## src/rtl/string_hw_pkg.sv

```systemverilog
// string_hw_pkg: register map, control/status bit positions and FSM states for the string accelerator bridge
package string_hw_pkg;
  localparam logic [2:0] ADDR_CH0  = 3'd0;
  localparam logic [2:0] ADDR_RES  = 3'd4;
  localparam logic [2:0] ADDR_CTRL = 3'd5;
  localparam logic [2:0] ADDR_CNT  = 3'd6;
  localparam int CTRL_GO    = 0;
  localparam int CTRL_FLUSH = 1;
  localparam int CTRL_CLR   = 2;
  localparam int ST_BUSY    = 0;
  localparam int ST_DONE    = 1;
  localparam int ST_REMPTY  = 2;
  localparam int ST_RFULL   = 3;
  localparam int ST_CHFULL  = 4;
  localparam int ST_CHEMPTY = 8;
  localparam int ST_OVF     = 12;
  localparam int ST_UNF     = 13;
  typedef enum logic [1:0] {S_IDLE, S_START, S_BUSY} state_t;
endpackage

```

## src/rtl/string_sync_fifo.sv

```systemverilog
// string_sync_fifo: single-clock FIFO with flush, full-with-pop push acceptance and overflow/underflow strobes
module string_sync_fifo #(
  parameter int DATA_W = 32,
  parameter int DEPTH  = 16
) (
  input  logic                      clk,
  input  logic                      reset_n,
  input  logic                      i_push,
  input  logic [DATA_W-1:0]         i_din,
  input  logic                      i_pop,
  input  logic                      i_flush,
  output logic [DATA_W-1:0]         o_head,
  output logic [$clog2(DEPTH):0]    o_count,
  output logic                      o_full,
  output logic                      o_empty,
  output logic                      o_ovf,
  output logic                      o_unf
);
  localparam int AW = $clog2(DEPTH);
  logic [DATA_W-1:0] r_mem [DEPTH];
  logic [AW-1:0] r_wr, r_rd;
  logic [AW:0] r_cnt;
  logic w_pop, w_push;
  assign o_empty = r_cnt == '0;
  assign o_full  = r_cnt == (AW+1)'(DEPTH);
  assign w_pop   = i_pop & ~o_empty & ~i_flush;
  assign w_push  = i_push & ~i_flush & (~o_full | w_pop);
  assign o_ovf   = i_push & ~i_flush & o_full & ~w_pop;
  assign o_unf   = i_pop & ~i_flush & o_empty;
  assign o_head  = r_mem[r_rd];
  assign o_count = r_cnt;
  always_ff @(posedge clk)
    if (w_push) r_mem[r_wr] <= i_din;
  always_ff @(posedge clk or negedge reset_n)
    if (!reset_n) begin
      r_wr  <= '0;
      r_rd  <= '0;
      r_cnt <= '0;
    end else if (i_flush) begin
      r_wr  <= '0;
      r_rd  <= '0;
      r_cnt <= '0;
    end else begin
      if (w_push) r_wr <= r_wr + 1'b1;
      if (w_pop) r_rd <= r_rd + 1'b1;
      r_cnt <= r_cnt + (AW+1)'(w_push) - (AW+1)'(w_pop);
    end
endmodule

```

## src/rtl/string_fifo_avalon_mc.sv

```systemverilog
// string_fifo_avalon_mc: Avalon-MM slave with NUM_CH input FIFOs, a result FIFO and go/busy/done control
module string_fifo_avalon_mc
  import string_hw_pkg::*;
#(
  parameter int          DATA_W    = 32,
  parameter int          DEPTH     = 16,
  parameter int          NUM_CH    = 2,
  parameter logic [31:0] EMPTY_VAL = 32'hDEADBEEF
) (
  input  logic                     clk,
  input  logic                     reset_n,
  input  logic                     chipselect,
  input  logic [2:0]               address,
  input  logic                     write,
  input  logic [31:0]              writedata,
  input  logic                     read,
  output logic [31:0]              readdata,
  output logic                     go,
  input  logic                     done,
  output logic [NUM_CH*DATA_W-1:0] ch_data,
  output logic [NUM_CH-1:0]        ch_valid,
  input  logic [NUM_CH-1:0]        ch_ready,
  input  logic [DATA_W-1:0]        res_data,
  input  logic                     res_valid,
  output logic                     res_ready
);
  localparam int AW = $clog2(DEPTH);
  logic w_wr, w_rd, w_ctrl, w_go_req, w_flush, w_clr, w_busy;
  logic [NUM_CH-1:0] w_ch_full, w_ch_empty, w_ch_ovf, w_ch_unf;
  logic [NUM_CH-1:0][AW:0] w_ch_cnt;
  logic [DATA_W-1:0] w_res_head;
  logic [AW:0] w_res_cnt;
  logic w_res_full, w_res_empty, w_res_ovf, w_res_unf;
  logic [31:0] w_status, w_counts, w_rdata;
  logic [31:0] r_readdata;
  logic r_done, r_ovf, r_unf;
  state_t r_state, w_next;
  assign w_wr     = chipselect & write;
  assign w_rd     = chipselect & read;
  assign w_ctrl   = w_wr && address == ADDR_CTRL;
  assign w_go_req = w_ctrl & writedata[CTRL_GO];
  assign w_flush  = w_ctrl & writedata[CTRL_FLUSH];
  assign w_clr    = w_ctrl & writedata[CTRL_CLR];
  for (genvar c = 0; c < NUM_CH; c++) begin : g_ch
    string_sync_fifo #(.DATA_W(DATA_W), .DEPTH(DEPTH)) u_fifo (
      .clk     (clk),
      .reset_n (reset_n),
      .i_push  (w_wr && address == ADDR_CH0 + 3'(c)),
      .i_din   (writedata),
      .i_pop   (ch_ready[c] & ch_valid[c]),
      .i_flush (w_flush),
      .o_head  (ch_data[c*DATA_W +: DATA_W]),
      .o_count (w_ch_cnt[c]),
      .o_full  (w_ch_full[c]),
      .o_empty (w_ch_empty[c]),
      .o_ovf   (w_ch_ovf[c]),
      .o_unf   (w_ch_unf[c])
    );
  end
  assign ch_valid = ~w_ch_empty;
  // Core only transfers when ready, so a full result FIFO never counts as overflow
  string_sync_fifo #(.DATA_W(DATA_W), .DEPTH(DEPTH)) u_res (
    .clk     (clk),
    .reset_n (reset_n),
    .i_push  (res_valid & res_ready),
    .i_din   (res_data),
    .i_pop   (w_rd && address == ADDR_RES),
    .i_flush (w_flush),
    .o_head  (w_res_head),
    .o_count (w_res_cnt),
    .o_full  (w_res_full),
    .o_empty (w_res_empty),
    .o_ovf   (w_res_ovf),
    .o_unf   (w_res_unf)
  );
  assign res_ready = ~w_res_full;
  always_ff @(posedge clk or negedge reset_n)
    if (!reset_n) r_state <= S_IDLE;
    else r_state <= w_next;
  always_comb begin
    w_next = r_state;
    w_next = r_state == S_IDLE ? (w_go_req ? S_START : S_IDLE) : (done ? S_IDLE : S_BUSY);
  end
  assign go     = r_state == S_START;
  assign w_busy = r_state != S_IDLE;
  always_comb begin
    w_status = '0;
    w_counts = '0;
    w_status[ST_BUSY]   = w_busy;
    w_status[ST_DONE]   = r_done;
    w_status[ST_REMPTY] = w_res_empty;
    w_status[ST_RFULL]  = w_res_full;
    w_status[ST_OVF]    = r_ovf;
    w_status[ST_UNF]    = r_unf;
    w_counts[7:0]       = 8'(w_res_cnt);
    for (int c = 0; c < NUM_CH; c++) begin
      w_status[ST_CHFULL+c]  = w_ch_full[c];
      w_status[ST_CHEMPTY+c] = w_ch_empty[c];
      w_counts[8+8*c +: 8]   = 8'(w_ch_cnt[c]);
    end
    w_rdata = address == ADDR_RES  ? (w_res_empty ? EMPTY_VAL : w_res_head) :
              address == ADDR_CTRL ? w_status :
              address == ADDR_CNT  ? w_counts : '0;
  end
  always_ff @(posedge clk or negedge reset_n)
    if (!reset_n) begin
      r_done     <= 1'b0;
      r_ovf      <= 1'b0;
      r_unf      <= 1'b0;
      r_readdata <= '0;
    end else begin
      r_done <= (r_done & ~w_clr) | (done & w_busy);
      r_ovf  <= (r_ovf & ~w_clr) | (|{w_ch_ovf, w_res_ovf});
      r_unf  <= (r_unf & ~w_clr) | (|{w_ch_unf, w_res_unf});
      if (w_rd) r_readdata <= w_rdata;
    end
  assign readdata = r_readdata;
endmodule

```

## config.mk

```make
export PLATFORM = ihp-sg13g2
export DESIGN_NAME = string_fifo_avalon_mc
export DESIGN_NICKNAME = d
export VERILOG_FILES = /design/src/rtl/string_hw_pkg.sv /design/src/rtl/string_sync_fifo.sv /design/src/rtl/string_fifo_avalon_mc.sv
export SDC_FILE = /design/constraint.sdc
export NUM_CORES = 2
export LEC_CHECK = 0
export BUFFER_PORTS_ARGS = -buffer_cell sg13g2_buf_1
export CELL_PAD_IN_SITES_DETAIL_PLACEMENT = 1
export CELL_PAD_IN_SITES_GLOBAL_PLACEMENT = 1
export CORE_MARGIN = 24
export CORE_UTILIZATION = 45
export DETAILED_ROUTE_END_ITERATION = 8
export GPL_TIMING_DRIVEN = 0
export PLACE_DENSITY = 0.85
export SKIP_LAST_GASP = 1
export SLEW_MARGIN = 10
export SYNTH_ARGS = -nofsm -noshare
export SYNTH_HDL_FRONTEND = slang
export SYNTH_SLANG_ARGS = --single-unit
```

## constraint.sdc

```tcl
create_clock -name clk -period 1.5 [get_ports clk]
set_clock_uncertainty 0.1 [all_clocks]
set_input_delay 0.15 -clock clk [delete_from_list [all_inputs] [get_ports clk]]
set_output_delay 0.15 -clock clk [all_outputs]
set_load 0.02 [all_outputs]
```

Word-level counts from Yosys, hierarchy flattened:

Memories as Yosys holds them, arrays and structs flattened.
Cells that the tools add are included.

* bits in registers: 76
* bits in latches: 0
* RAM bits: 1536
* ROM bits: 0
* input port bits: 76
* output and inout port bits: 100
* logic and storage cells: 137
* memories: 3

Memory list
* g_ch[0].u_fifo.r_mem: depth 16, bits a word 32, read ports 1, clocked after Yosys merged registers in 0, wr ports 1, RTL line string_sync_fifo.sv:20 `logic [DATA_W-1:0] r_mem [DEPTH];`
* g_ch[1].u_fifo.r_mem: depth 16, bits a word 32, read ports 1, clocked after Yosys merged registers in 0, wr ports 1, RTL line string_sync_fifo.sv:20
* u_res.r_mem: depth 16, bits a word 32, read ports 1, clocked after Yosys merged registers in 0, wr ports 1, RTL line string_sync_fifo.sv:20

* $add $sub $neg: 12
* multipliers: 0
* div/mod/pow operators: 0
* magnitude comparators: 0
* equality and inequality tests: 8
* shifts and indexed selects: 0
* mux-type cells: 28
* bitwise operators: 54
* reduce and logical (&&, ||, !) cells: 18

Operators with widths (number)
* $mux W32: 2
* $mux W4: 12
* $mux W21: 2
* $and A1 B1 Y1: 36
* $add A4 B1 Y4 const B: 6
* $add A5 B1 Y5: 3
* $eq A5 B5 Y1 const B: 3
* $logic_not A5 Y1: 3
* $mux W5: 3
* $sub A5 B1 Y5: 3
* $reduce_bool A2 Y1: 7
* $not A1 Y1: 11
* $eq A3 B3 Y1 const B: 3
* $mux W1: 7
* $or A1 B1 Y1: 6
* $reduce_or A3 Y1: 2
* $logic_and A1 B1 Y1: 4
* $mux W2: 2
* $eq A3 B1 Y1 const B: 1
* $logic_not A3 Y1: 1
* $eq A2 B1 Y1 const B: 1
* $logic_not A2 Y1: 1
* $not A2 Y2: 1

Depth between registers and ports, before layout:

* depth in word-level cells: 10
* depth in mapped cells: 13
* gate-level depth less buffers: 6

Modules after synthesis:

From an unflattened synthesis, not the netlist that was laid out.

* cell total of the unflattened synthesis: 5231
* area total of the unflattened synthesis: 142000.9 um2

By module, submodules not included
* string_sync_fifo: instances 3, cells an instance 1673, area each 46144.2 um2, sequential area each 25719.1 um2
* string_fifo_avalon_mc: instances 1, cells an instance 212, area each 3568.3 um2, sequential area each 1812.6 um2

Worst setup path before layout:

OpenSTA, ideal clock, no wires.

* path type: reg-to-output
* start: reg g_ch[0].u_fifo.r_rd[0]
* end: out ch_data[0]
* arrival time: 1316 ps
* data required time: 1250 ps
* path slack: -66 ps
* stages on the path, launching flop included: 7
* buffers on the path: 4
* path through: dfrbpq_1 > buf_1 > buf_2 > buf_4 > buf_2 > mux4_1 > mux4_1

* cells in the longest elaborated chain, start to end: 1

RTL lines
* start: declaration: RTL line string_sync_fifo.sv:21 `logic [AW-1:0] r_wr, r_rd;`
* start signal: assignment: RTL line string_sync_fifo.sv:45 `if (w_pop) r_rd <= r_rd + 1'b1;`
* $mem_v2 Z16 W32
* end: declaration: RTL line string_fifo_avalon_mc.sv:20 `output logic [NUM_CH*DATA_W-1:0] ch_data,`

No other way between the ends.

Worst setup path in the final report:

* start: reg g_ch[1].u_fifo.r_cnt[1]
* end: mem g_ch[1].u_fifo.r_mem[13][25]

* cells in the longest elaborated chain, start to end: 9
* elaborated cells on any way between the ends: 12
* classes of those cells: eq/ne (1); mux (2); bitwise (8); reduce/logical (1)

RTL lines
* start: declaration: RTL line string_sync_fifo.sv:22 `logic [AW:0] r_cnt;`
* start signal: assignment: RTL line string_sync_fifo.sv:46 `r_cnt <= r_cnt + (AW+1)'(w_push) - (AW+1)'(w_pop);`
* $logic_not A5 Y1: RTL line string_sync_fifo.sv:24 `assign o_empty = r_cnt == '0;`
* $not A2 Y2: RTL line string_fifo_avalon_mc.sv:60 `assign ch_valid = ~w_ch_empty;`
* $and A1 B1 Y1: RTL line string_fifo_avalon_mc.sv:50 `.i_pop (ch_ready[c] & ch_valid[c]),`
* $and A1 B1 Y1 (2 in series): RTL line string_sync_fifo.sv:26 `assign w_pop = i_pop & ~o_empty & ~i_flush;`
* $or A1 B1 Y1 (*): RTL line string_sync_fifo.sv:27 `assign w_push = i_push & ~i_flush & (~o_full | w_pop);`
* $and A1 B1 Y1 (*): RTL line string_sync_fifo.sv:27
* $mux W1 (*): RTL line string_sync_fifo.sv:33 `if (w_push) r_mem[r_wr] <= i_din;`
* $mux W1 (implied by the code) (*): RTL line string_sync_fifo.sv:33
* end: declaration: RTL line string_sync_fifo.sv:20

Every way passes the cells marked *; elsewhere a longest branch is shown, timed or not.

==> run summary <==
- **final setup violation count** 1592
- **kind of end point of the critical path** flop
- **TritonCTS Buffers** 251
- **Post-Place Cell Area** 0.152 mm^2
- **fraction of the yosys area taken by sequential cells** 57.5%
- **Core Region** 0.303 mm^2
- **CTS clk-pin slew, worst paths** 0.03 ns
- **top cells by area in the synthesized netlist** dfrbpq_1 57%, mux2_1 22%, mux4_1 10%
- **number of sinks driven by the clock tree** 1612
- **Final WS setup** -0.662 ns
- **sequential group share of total power** 46.0%
- **complex-gate fraction of the synthesized area** 2.32%
- **Metal3 routing resource usage after global routing** 21.0%
- **final hold violation count** 0
- **floorplan row count** 145
- **maximum clock rate** 463 MHz
- **yosys synthesis warning count** 1
- **final critical path time including I/O delays and setup** 2.16 ns
- **first-pass GRT wire length** 579000 um
- **number of max-fanout violations in the final report** 1
- **Worst R2R Path Depth** 13
- **failing checks** fanout limit, setup timing
- **fraction of the cycle the final worst path needs** 144%
- **horizontal extent of the die** 601 um
- **Post-route DRC** 0
- **antenna diode count** 0
- **sw frac** 23.9%
- **Cells after Synth** 5019
- **gpl congestion** 0.485
- **simple-gate area share of the yosys netlist** 2.70%
- **unrepaired setup endpoints after global routing** yes
- **source of the critical timing path** g_ch[1].u_fifo.o_count[1]
- **critical path type** flop to flop
- **full die area** 0.361 mm^2
- **Setup crit end** g_ch[1].u_fifo.r_mem[13][25]
- **Final Net Count** 7766
- **overall global routing resource usage** 14.8%
- **tap cell instance count** 0
- **P_leak** 8630 nW
- **I/O pin total** 176
- **Root Driver** buf_16
- **startpoint kind of the worst setup timing path** flop
- **share of final-layout standard cells stronger than drive strength 1** 14.7%
- **number of storage elements in the synthesis netlist** 1612
- **Max VDD drop** 0.0167 V
- **CTS tree** done
- **capture point of the worst reg-to-reg path** g_ch[1].u_fifo.r_mem[13][25]
- **Metal4 Resource Use GR** 3.73%
- **combinational group share of total power** 29.9%
- **total gr overflow** 0
- **gr busiest metal** Metal2
- **CP max-delay cell** buf_1
- **initial DRC count** 5738
- **CP bufs+invs** 7
- **pin count of the biggest net entering global routing** 17
- **clock insertion delay at the later pin of the skew report** 0.47 ns
- **initial core utilization** 45.4%
- **cell area after synthesis** 0.137 mm^2
- **area share of xor/xnor cells in the synthesized design** 0.338%
- **critical path depth in cells** 13
- **Slew Limit Headroom** 80.1%
- **biggest cell delay along the critical path** 0.34 ns
- **transition time at the pin with the least slew margin** 0.500 ns
- **vias in the first global route** 55715
- **Die H** 601 um
- **average cell area after synthesis** 27.4 um^2
- **post-DR vias/cell** 7.30
- **Internal Power** 125 mW
- **cells along the critical path** buf_4, nor4_2, and2_1, buf_8, a21oi_2, buf_8, buf_1, nand2_1, nor2_1, buf_2, buf_4, buf_1, mux2_1
- **post-layout instance area** 0.179 mm^2
- **portion of synthesized cell area occupied by the leading cell type** 57.5%
- **Pwr Density** 917 mW/mm^2
- **launch instance of the worst register-to-register path** g_ch[1].u_fifo.o_count[1]
- **number of pins exceeding their max-slew limit in the final report** 0
- **max-cap check violation count** 0
- **total iterations of the first detailed-routing run** 5
- **combinational family with the most area after synthesis** multiplexers
- **number of distinct library cells after synthesis** 38
- **initial antenna violation count** 7
- **Final Routed Wirelength** 449000 um
- **count of input and output buffers** 104
- **maximum clock insertion buffer count** 4
- **synthesis-to-layout area growth** 30.2%
- **biggest area consumer among synthesized cells** dfrbpq_1
- **power share of the clock group** 24.2%
- **count of placed standard cells including taps** 7093
- **share of synthesized area spent on multiplexers** 31.6%
- **cell class contributing the biggest share of worst-path delay** buffers and inverters
- **placement-stage worst setup slack** -2.26 ns
- **net switching power figure** 39.3 mW
- **placed wire-length estimate after detailed placement** 297000 um
- **status** finished with violations
- **Global Route Metal2 Usage** 36.4%
- **CP Data Arrival Time** 2.38 ns
- **critical path fanouts, max** 8
- **R2R setup slack** -0.66 ns
- **hold crit path type** primary input to flop
- **average wire per cell in the routed design** 58.3 um
- **Cell Count, Final, Fillers Out** 7699
- **htree depth** 5
- **Final ANT Viol Nets** 0
- **count of vias placed by the detailed router** 56181
- **critical path data required time** 1.72 ns
[synth_stat cells]
master,number
and3_1,8
and4_1,3
a221oi_1,40
a22oi_1,63
nor2_1,82
nor3_1,17
nor4_1,6
a21oi_1,71
xor2_1,10
tiehi,1
nand2b_1,43
xnor2_1,22
nand3_1,35
and2_1,23
nand2b_2,4
or2_1,4
nor2b_1,55
mux4_1,362
nand2_1,101
inv_2,1
or4_1,2
or3_1,4
a21o_1,7
buf_1,277
buf_2,102
o21ai_1,126
buf_4,101
buf_16,3
nand3b_1,8
dfrbpq_1,1612
nor2b_2,1
mux2_1,1636
inv_1,47
nor3_2,8
a21oi_2,3
nand4_1,11
nor4_2,3
buf_8,117
[worst min-delay path: stages]
cell	delay, ns
buf_8	0.06
nand2b_2	0.10
nor3_2	0.06
buf_8	0.09
o21ai_1	0.09
a221oi_1	0.07
[metal layers]
metal	vias up	wire length, um
Metal1	23854	-
Metal2	28640	226000
Metal3	3580	170000
Metal4	107	51100
Metal5	-	1540
[sequential cells by signal (all words and copies together) (netlist names)]
register,cells
r_state,2
u_res.r_mem,512
g_ch.u_fifo.r_mem,1024
r_ovf,1
g_ch.u_fifo.o_count,10
g_ch.u_fifo.r_wr,8
u_res.r_wr,4
r_done,1
readdata,32
u_res.o_count,5
r_unf,1
g_ch.u_fifo.r_rd,8
u_res.r_rd,4
[power by group through the flow]
stage          logic (mW)  clock network, mW  registers, mW
2_1_floorplan        24.4                  0           73.6
3_3_place_gp         32.2                  0           74.5
3_5_place_dp         35.3                  0           75.0
4_1_cts              45.6               38.6           74.7
5_1_grt              50.5               40.7           75.9
6_report             49.0               39.7           75.5
[layout by cell type (no fill, tap or decap), types with 15 or more instances in the layout]
master and count:
nand2_2 15, nor2b_1 32, nand2b_1 43, a221oi_1 40, buf_8 309, nand3_1 35, nor2b_2 24, inv_1 39
xnor2_1 22, tiehi 1536, and2_1 20, buf_16 468, mux2_1 1635, buf_2 117, a22oi_1 63, o21ai_1 126
buf_1 665, buf_4 108, a21oi_2 26, mux4_1 362, dlygate4sd3_1 74, dfrbpq_1 1598, nor2_1 70, nand2_1 86
a21oi_1 48
[what timing repair did]
action                                   CTS  global route
endpoints found under the setup margin  1631          1648
resized for setup                       1075           234
hold buffers                              77             0
hold endpoints to repair                 504             0
pin swaps                                111            35
setup buffers                            194            96
[stage by stage]
| stage | power [mW] | setup TNS, ns | hold slack (ns) | utilization [%] |
|---|---|---|---|---|
| final | 164 | -535.71 | 0.104 | 59.1 |
| after global routing | 167 | -629.73 | 0.0164 | 59.1 |
| after CTS | 159 | -550.09 | 0.00138 | 58.3 |
| after detailed placement | 110 | -943.73 | 0.184 | 50.4 |
| after global placement | 107 | -394.22 | 0.175 | 49.3 |
| after floorplan | 98.0 | -0.297 | 0.103 | - |
[final cells by class]
| type | count | area (um^2) |
|---|---|---|
| Buffer | 580 | 10400 |
| Clock buffer | 261 | 11800 |
| Clock inverter | 1 | 10.9 |
| Fill cell | 16392 | 124000 |
| Inverter | 48 | 316 |
| Multi-Input combinational cell | 2758 | 51200 |
| Sequential cell | 1612 | 79000 |
| Tie cell | 1536 | 11100 |
| Timing Repair Buffer | 903 | 15000 |
[worst min path at each step]
stage | slack [ns] | start | depth (start not counted) | end
6_report | 0.10 | address[2] | 6 | g_ch[0].u_fifo.o_count[4]
4_1_cts | 0.001 | address[0] | 4 | readdata[16]
5_1_grt | 0.02 | address[2] | 6 | g_ch[0].u_fifo.o_count[4]
3_5_place_dp | 0.18 | g_ch[1].u_fifo.r_mem[7][0] | 2 | g_ch[1].u_fifo.r_mem[7][0]
2_1_floorplan | 0.10 | done | 1 | r_state[1]
3_3_place_gp | 0.17 | r_unf | 2 | r_unf
[logic make-up (layout without fill, tap and decap cells)]
| family | Yosys count | in the layout |
|---|---|---|
| AOI/OAI and AO/OA | 310 | 310 |
| xor gates and xnor gates | 32 | 32 |
| buffers and inverters | 648 | 1793 |
| DFF | 1612 | 1612 |
| muxes | 1998 | 1998 |
| other | 1 | 1536 |
| and+or+nand+nor | 418 | 418 |
(Power assumes the default switching activity.)
